### src/rtl/debounce_pkg.sv
// Shared types and constants for the switch debouncer.
// The FSM state is gray-encoded so that bit 1 alone reads as "debounced level is high".
package debounce_pkg;

    localparam int SYNC_STAGES_MIN = 2;
    localparam int SYNC_STAGES_MAX = 4;

    typedef enum logic [1:0] {
        ST_LOW       = 2'b00,
        ST_RISE_WAIT = 2'b01,
        ST_HIGH      = 2'b11,
        ST_FALL_WAIT = 2'b10
    } state_t;

    // Debounced level implied by a state: high while settled high or qualifying a fall.
    function automatic logic state_is_high(input state_t s);
        return (s == ST_HIGH) || (s == ST_FALL_WAIT);
    endfunction

endpackage

### src/rtl/multi_stage_synchronizer.sv
// Flip-flop chain that brings an asynchronous level into the i_clk domain.
// The chain is tagged ASYNC_REG so implementation keeps the stages packed together.
module multi_stage_synchronizer #(
    parameter int par_stages = 2
) (
    input  logic i_clk,
    input  logic i_rst_n,
    input  logic i_d,
    output logic o_q
);

    (* ASYNC_REG = "TRUE" *) logic [par_stages-1:0] sync_q;

    // Shift the raw level through the chain, oldest sample at the top bit.
    always_ff @(posedge i_clk or negedge i_rst_n) begin
        if (!i_rst_n) begin
            sync_q <= '0;
        end else begin
            sync_q <= {sync_q[par_stages-2:0], i_d};
        end
    end

    assign o_q = sync_q[par_stages-1];

endmodule

### src/rtl/switch_debounce_pulse.sv
// Switch debouncer: synchronizes a raw bouncing level, accepts a new level only after it
// has held for par_T_debounce_val clocks, and emits a one-clock o_rise on each accepted
// 0->1 transition. Defining DEBOUNCE_FALL_PULSE_EN adds the o_fall port and its register,
// pulsing on each accepted 1->0 transition.
//
//   state        | meaning
//   -------------+----------------------------------------------------------
//   ST_LOW       | settled low, waiting for the synchronized input to go high
//   ST_RISE_WAIT | input high, timing how long it stays high before accepting
//   ST_HIGH      | settled high, waiting for the synchronized input to go low
//   ST_FALL_WAIT | input low, timing how long it stays low before accepting
module switch_debounce_pulse
    import debounce_pkg::*;
#(
    parameter int par_sync_stages     = 2,
    parameter int par_T_debounce_bits = 20,
    parameter int par_T_debounce_val  = 500000
) (
    input  logic i_clk,
    input  logic i_rst_n,
    input  logic i_x,
    output logic o_level,
`ifdef DEBOUNCE_FALL_PULSE_EN
    output logic o_rise,
    output logic o_fall
`else
    output logic o_rise
`endif
);

    // Last timer value of a qualifying wait; the timer parks here instead of wrapping.
    localparam logic [par_T_debounce_bits-1:0] TIMER_TC =
        par_T_debounce_bits'(par_T_debounce_val - 1);

    if (par_sync_stages < SYNC_STAGES_MIN || par_sync_stages > SYNC_STAGES_MAX) begin : g_bad_stages
        $error("par_sync_stages out of range 2..4");
    end
    if (par_T_debounce_val < 2) begin : g_bad_val
        $error("par_T_debounce_val must be at least 2");
    end
    if ((64'd1 << par_T_debounce_bits) < 64'(par_T_debounce_val)) begin : g_bad_bits
        $error("par_T_debounce_bits too narrow for par_T_debounce_val");
    end

    logic                           s_sync;
    state_t                         state_q, state_d;
    logic [par_T_debounce_bits-1:0] timer_q, timer_d;
    logic                           level_q;
    logic                           rise_q;
`ifdef DEBOUNCE_FALL_PULSE_EN
    logic                           fall_q;
`endif

    multi_stage_synchronizer #(
        .par_stages (par_sync_stages)
    ) u_sync (
        .i_clk   (i_clk),
        .i_rst_n (i_rst_n),
        .i_d     (i_x),
        .o_q     (s_sync)
    );

    // Next state and timer: an opposing sample always aborts a wait before the timer is consulted.
    always_comb begin
        state_d = state_q;
        timer_d = timer_q;
        case (state_q)
            ST_LOW: begin
                if (s_sync) state_d = ST_RISE_WAIT;
            end
            ST_RISE_WAIT: begin
                if (!s_sync)                  state_d = ST_LOW;
                else if (timer_q == TIMER_TC) state_d = ST_HIGH;
            end
            ST_HIGH: begin
                if (!s_sync) state_d = ST_FALL_WAIT;
            end
            ST_FALL_WAIT: begin
                if (s_sync)                   state_d = ST_HIGH;
                else if (timer_q == TIMER_TC) state_d = ST_LOW;
            end
            default: state_d = ST_LOW;
        endcase

        if (state_d != state_q) begin
            timer_d = '0;
        end else if (timer_q != TIMER_TC) begin
            timer_d = timer_q + 1'b1;
        end
    end

    // State, timer and registered outputs; pulses are decoded from the transition being taken
    // so they line up with the level change on the same edge.
    always_ff @(posedge i_clk or negedge i_rst_n) begin
        if (!i_rst_n) begin
            state_q <= ST_LOW;
            timer_q <= '0;
            level_q <= 1'b0;
            rise_q  <= 1'b0;
`ifdef DEBOUNCE_FALL_PULSE_EN
            fall_q  <= 1'b0;
`endif
        end else begin
            state_q <= state_d;
            timer_q <= timer_d;
            level_q <= state_is_high(state_d);
            rise_q  <= (state_q == ST_RISE_WAIT) && (state_d == ST_HIGH);
`ifdef DEBOUNCE_FALL_PULSE_EN
            fall_q  <= (state_q == ST_FALL_WAIT) && (state_d == ST_LOW);
`endif
        end
    end

    assign o_level = level_q;
    assign o_rise  = rise_q;
`ifdef DEBOUNCE_FALL_PULSE_EN
    assign o_fall  = fall_q;
`endif

endmodule
### config.mk
export PLATFORM = asap7
export DESIGN_NAME = switch_debounce_pulse
export DESIGN_NICKNAME = d
export VERILOG_FILES = /design/src/rtl/debounce_pkg.sv /design/src/rtl/multi_stage_synchronizer.sv /design/src/rtl/switch_debounce_pulse.sv
export SDC_FILE = /design/constraint.sdc
export NUM_CORES = 1
export LEC_CHECK = 0
export BUFFER_PORTS_ARGS = -buffer_cell BUFx2_ASAP7_75t_R
export CAP_MARGIN = 20
export CORE_MARGIN = 1
export CORE_UTILIZATION = 54
export CORNER = BC
export DETAILED_ROUTE_END_ITERATION = 7
export GPL_ROUTABILITY_DRIVEN = 1
export PLACE_DENSITY = 0.76
export RECOVER_POWER = 100
export SKIP_LAST_GASP = 1
export SYNTH_ARGS = -nofsm -noshare
export SYNTH_HDL_FRONTEND = slang
export SYNTH_SLANG_ARGS = --single-unit
### constraint.sdc
# times in ps, capacitances in fF
create_clock -name i_clk -period 220 [get_ports i_clk]
set_clock_uncertainty 20 [all_clocks]
set_input_delay 0 -clock i_clk [delete_from_list [all_inputs] [get_ports i_clk]]
set_output_delay 0 -clock i_clk [all_outputs]
set_load 1 [all_outputs]
==> results of run 1 <==
[area by class of cell]
class	count	area, sq um	share of cell area, %
Tap cell	42	1.22	4.99
Tie cell	25	1.09	4.46
Clock buffer	4	0.292	1.19
Inverter	10	0.437	1.78
Timing Repair Buffer	48	4.08	16.6
Sequential cell	25	9.48	38.6
Multi-Input combinational cell	73	7.92	32.3
[through the flow]
| step | hold slack (ps) | TNS [ps] |
|---|---|---|
| 4_1_cts | 7.51 | -12.5 |
| 3_5_place_dp | -18.9 | -13.3 |
| 6_report | 7.28 | -10.3 |
| 3_3_place_gp | -18.8 | -9.07 |
| 2_1_floorplan | -36.9 | -76.6 |
| 5_1_grt | 8.75 | -27.4 |
[worst min-delay path, stage by stage]
cell,delay (ps)
BUFx2,10
BUFx2,11
BUFx2,11
BUFx2,11
BUFx2,11
BUFx2,38
[kinds of logic (layout without fill, tap and decap cells)]
logic type	after synthesis	in the layout	synth area share, %
AND/OR/NAND/NOR	57	57	32.2
AO/OA/AOI/OAI	10	11	6.35
XOR/XNOR	5	5	4.42
buffers and inverters	13	62	4.50
other	1	25	0.241
flip-flops	25	25	52.3
[registers in the layout, summed over array words and instances (netlist names)]
register,cells
o_rise,1
o_level,1
u_sync.sync_q,2
state_q,1
timer_q,20
[placed cells by master, fill, tap and decap left out, types with 2 or more instances in the layout]
cell,synthesis,layout
XNOR2x2,2,2
BUFx2,0,20
OR4x1,5,5
OA21x2,3,4
AND4x1,3,3
OA211x2,2,2
OR4x2,3,3
OR3x1,3,2
BUFx6f,2,2
NOR2x1,2,2
INVx1,10,10
XOR2x2,3,3
AND3x1,13,13
OAI21x1,4,4
NAND2x1,14,14
TIEHIx1,1,25
DFFASRHQNx1,25,25
OR2x2,4,4
AND2x4,2,2
OR3x2,1,2
BUFx3,1,30
[worst paths after layout]
kind,start,to,slack [ps]
min,i_rst_n,timer_q[18],7
min in group i_clk,i_x,u_sync.sync_q[0],11
min reg2reg,u_sync.sync_q[0],u_sync.sync_q[1],13
max reg2reg,timer_q[4],timer_q[16],-5
max,timer_q[4],timer_q[16],-5
max in group asynchronous,i_rst_n,o_level,151
[metal layers]
metal | wire length [um] | up-vias | GRT usage (%)
M5 | 8 | 0 | 1.96
M6 | 0 | 0 | 0
M4 | 21 | 7 | 1.40
M1 | - | 503 | -
M2 | 111 | 709 | 14.4
M7 | 0 | - | 0
M3 | 173 | 59 | 15.1
[what timing repair did]
| action | in CTS | in global routing |
|---|---|---|
| setup buffers | 1 | 5 |
| pin swaps | 3 | 5 |
| hold buffers | 11 | 0 |
| hold endpoints to repair | 26 | 0 |
| endpoints found under the setup margin | 6 | 9 |
| cloned | 0 | 1 |
| resized for setup | 1 | 2 |
[power groups by stage]
stage | Combinational [W] | Sequential [W] | Clock (W)
floorplan | 0.0000199 | 0.000113 | 0
global placement | 0.0000344 | 0.000111 | 0
detailed placement | 0.0000348 | 0.000111 | 0
CTS | 0.0000391 | 0.000108 | 0.0000760
global route | 0.0000447 | 0.000108 | 0.0000795
finish | 0.0000427 | 0.000108 | 0.0000749
==> flow_summary.json, run 1 <==
{
  "outcome": "finished, violations left",
  "violations": "negative setup slack",
  "num_antenna_cells": 0,
  "p_comb_share_pct": 18.9,
  "async_flop_share_pct": 100,
  "cts_buffers": 3,
  "period_minus_slack_ps": 225,
  "slew_headroom_pct": 74.8,
  "worst-path-stages": 5,
  "area_delta_synth_final_pct": 35.2,
  "cap_violations": 0,
  "synth_top_area_share_pct": 52.3,
  "clock_latency_ps": 36,
  "power_density_nw_per_um2": 9190,
  "dpl.cell_count": 205,
  "yosys_warnings": 1,
  "grt_pass1_wl_um": 521,
  "ys_ff_latch": 25,
  "final_core_util_pct": 75.6,
  "syn_area_sq_um": 18.1,
  "nets": 189,
  "setup_ws_ps": -4.75,
  "cp_top_family": "simple AND/OR/NAND/NOR gates",
  "synthTopCellsByCount": "DFFASRHQNx1 (25), NAND2x1 (14), AND3x1 (13)",
  "start_kind": "flop",
  "slew_violations": 0,
  "dr.pass1.iters": 4,
  "critical_path_required_ps": 225,
  "wirelength_um": 314,
  "drc": 0,
  "path_cells": "OR5x1 > OR4x2 > OR4x1 > XOR2x2 > AND2x4",
  "gr-total-overflow": 0,
  "die_h_um": 7.80,
  "grt_pass1_vias": 1222,
  "cts_root_buffer": "BUFx2",
  "synth_most_common_cell": "DFFASRHQNx1",
  "wire_per_inst_um": 1.38,
  "critical-path-max-stage-delay_ps": 47,
  "initial_utilization_pct": 55.9,
  "grt_max_degree": 26,
  "ant_nets": 0,
  "yosys_most_used_dff": "DFFASRHQNx1",
  "num_vias": 1278,
  "peakVddDrop_v": 0.00572,
  "design.core.area_sq_um": 32.5,
  "drive_above_1_share_pct": 42.7,
  "io_buffer_count": 4,
  "slowest_stage": "DFFASRHQNx1",
  "synth.area.top_cells": "DFFASRHQNx1 (52%), NAND2x1 (6.8%), AND3x1 (6.3%), OR4x1 (2.8%), XOR2x2 (2.7%)",
  "clock-sinks": 25,
  "endpoint_kind": "flop",
  "place_congestion": 0.510,
  "fin_cells": 227,
  "total_power_w": 0.000225,
  "drt_iter0_markers": 12,
  "h-tree-depth": 1,
  "stdcell_area_sq_um": 24.5,
  "die-width_um": 7.80,
  "grt_use_total_pct": 6.78,
  "power.switching_w": 0.0000753,
  "rows": 21,
  "tightest_slew_ps": 80.6,
  "syn_area_per_cell_sq_um": 0.163,
  "ys_seq_area_share_pct": 52.3,
  "clkTransAtPathRegs_ps": 30,
  "vias_per_cell": 5.63,
  "dp_hpwl_um": 228,
  "clock_path_buffers": 2,
  "netSwitchingFraction_pct": 33.4,
  "synth_top_area_cell": "DFFASRHQNx1",
  "min_path_type": "in2async",
  "max_freq_mhz": 4450,
  "synthCells": 111,
  "cts_tree": "done",
  "fillers": 171,
  "pwr-share-seq_pct": 47.9,
  "crit_buf_inv": 0,
  "path_class": "reg2reg",
  "worst-path-max-fanout": 5,
  "p_leak_nw": 14.0,
  "die_area_sq_um": 60.8,
  "reg2regPathDepth": 5,
  "fin_crit_sh_pct": 102,
  "placed_area_sq_um": 22.8,
  "dp_slack_ps": -7.08,
  "synth.distinct_cells": 28,
  "p_int_w": 0.000150,
  "setup_viol": 3,
  "worstPathArrival_ps": 230,
  "pwr-share-clk_pct": 33.2,
  "hold_viol_final": 0,
  "rsz0062_at_grt": "yes",
  "ios": 5
}
(Power assumes the default switching activity.)
==> run 2: changes to the inputs <==
--- a/config.mk
+++ b/config.mk
@@ -12,7 +12,7 @@
 export CORNER = BC
 export DETAILED_ROUTE_END_ITERATION = 7
 export GPL_ROUTABILITY_DRIVEN = 1
-export PLACE_DENSITY = 0.76
+export PLACE_DENSITY_LB_ADDON = 0.08
 export RECOVER_POWER = 100
 export SKIP_LAST_GASP = 1
 export SYNTH_ARGS = -nofsm -noshare
==> run 2 against run 1 <==
Against the previous run: wire length shrank 6.4%; the flow still finishes with violations (negative setup slack); combinational power down 6.6%; sequential share of layout area rose by 0.39 points.
==> flow_summary.json, run 2 (synthesized netlist as in run 1, its figures left out) <==
{
  "h-tree-depth": 1,
  "total_power_w": 0.000248,
  "worstPathArrival_ps": 238,
  "nets": 182,
  "dp_hpwl_um": 223,
  "ios": 5,
  "largestRegisters": "timer_q: 20 flops, u_sync.sync_q: 2 flops",
  "rows": 21,
  "design.core.area_sq_um": 32.5,
  "worst-path-max-fanout": 6,
  "largest_reg_flops": 20,
  "final_cell_mix": "DFFASRHQNx1 (25), TIEHIx1 (25), BUFx3 (23)",
  "wirelength_um": 294,
  "final_core_util_pct": 74.8,
  "slew_headroom_pct": 75.2,
  "critical_path_required_ps": 225,
  "max_freq_mhz": 4300,
  "clkTransAtPathRegs_ps": 30,
  "clock-sinks": 25,
  "die_h_um": 7.80,
  "grt_max_degree": 26,
  "wire_per_inst_um": 1.34,
  "setup_viol": 6,
  "drt_iter0_markers": 9,
  "gr-total-overflow": 0,
  "num_antenna_cells": 0,
  "violations": "negative setup slack",
  "hold_slack_ps": 5.89,
  "tightest_slew_ps": 79.2,
  "dp_slack_ps": -10.0,
  "outcome": "finished, violations left",
  "fin_cells": 220,
  "place_congestion": 0.520,
  "slew_violations": 0,
  "ant_nets": 0,
  "cts_tree": "done",
  "grt_pass1_vias": 1139,
  "grt_use_total_pct": 6.43,
  "fin_crit_sh_pct": 106,
  "power_density_nw_per_um2": 10200,
  "p_leak_nw": 13.3,
  "drc": 0,
  "path_class": "reg2reg",
  "cap_violations": 0,
  "grt_pass1_wl_um": 485,
  "area_delta_synth_final_pct": 33.8,
  "initial_utilization_pct": 55.9,
  "cts_root_buffer": "BUFx2",
  "io_buffer_count": 4,
  "cts_buffers": 3,
  "clock_path_buffers": 2,
  "vias_per_cell": 5.54,
  "clock_latency_ps": 37,
  "largest-register": "timer_q",
  "dpl.cell_count": 203,
  "period_minus_slack_ps": 232,
  "hold_viol_final": 0,
  "endpoint_kind": "flop",
  "die-width_um": 7.80,
  "drive_above_1_share_pct": 40.4,
  "min_path_type": "in2async",
  "peakVddDrop_v": 0.00716,
  "rsz0062_at_grt": "yes",
  "die_area_sq_um": 60.8,
  "dr.pass1.iters": 2,
  "num_vias": 1218,
  "start_kind": "flop",
  "setup_ws_ps": -12.4
}
run 2: final timing paths:
path | start | slack, ps | endpoint | cells after the start
worst max-delay path | timer_q[6] | -12 | timer_q[16] | 5
worst min-delay path | i_rst_n | 6 | timer_q[11] | 6
worst max register to register | timer_q[6] | -12 | timer_q[16] | 5
worst min register to register | u_sync.sync_q[0] | 12 | u_sync.sync_q[1] | 1
max in group asynchronous | i_rst_n | 153 | o_rise | 6
min in group i_clk | i_x | 12 | u_sync.sync_q[0] | 7
run 2: layout make-up:
type                       count  area [sq um]
sequential                    25          9.48
fill                         157          8.18
multi-input combinational     72          7.98
timing repair buffer          42          3.62
tap                           42          1.22
tie                           25          1.09
clock buffer                   4         0.452
inverter                      10         0.437
run 2: timing repair:
item / 4_1_cts / 5_1_grt
pin swaps: 4 / 10
hold endpoints to repair: 26 / 0
hold buffers: 11 / 0
setup buffers: 2 / 1
endpoints found under the setup margin: 6 / 20
gates resized for setup: 0 / 3
run 2: layer usage:
| metal | vias to the layer above | GRT usage, % | part of all wire (%) | routed length, um |
|---|---|---|---|---|
| M6 | 0 | 0 | 0 | 0 |
| M1 | 487 | - | - | - |
| M4 | 6 | 1.61 | 6.8 | 20 |
| M3 | 50 | 14.3 | 54 | 160 |
| M2 | 675 | 13.5 | 37 | 108 |
| M7 | - | 0 | 0 | 0 |
| M5 | 0 | 1.82 | 1.7 | 5 |
run 2: critical path, stage by stage, from the launching register on:
cell	delay, ps
DFFASRHQNx1	46
OR5x1	41
OR4x2	40
OR4x1	33
XOR2x2	27
AND2x4	13
run 2: power breakdown:
part	leakage [nW]	total, W	switching [W]	internal [W]
clock network	0.359	0.000101	0.0000510	0.0000496
logic	10.4	0.0000399	0.0000208	0.0000191
registers	2.57	0.000108	0.00000290	0.000105
run 2: stage by stage:
step / setup TNS [ps] / cell area (sq um)
after floorplan: -76.6 / 19.2
after global routing: -68.1 / 24.3
after detailed placement: -21.4 / 22.6
final: -35.1 / 24.3
after CTS: -64.0 / 24.1
after global placement: -16.0 / 22.6
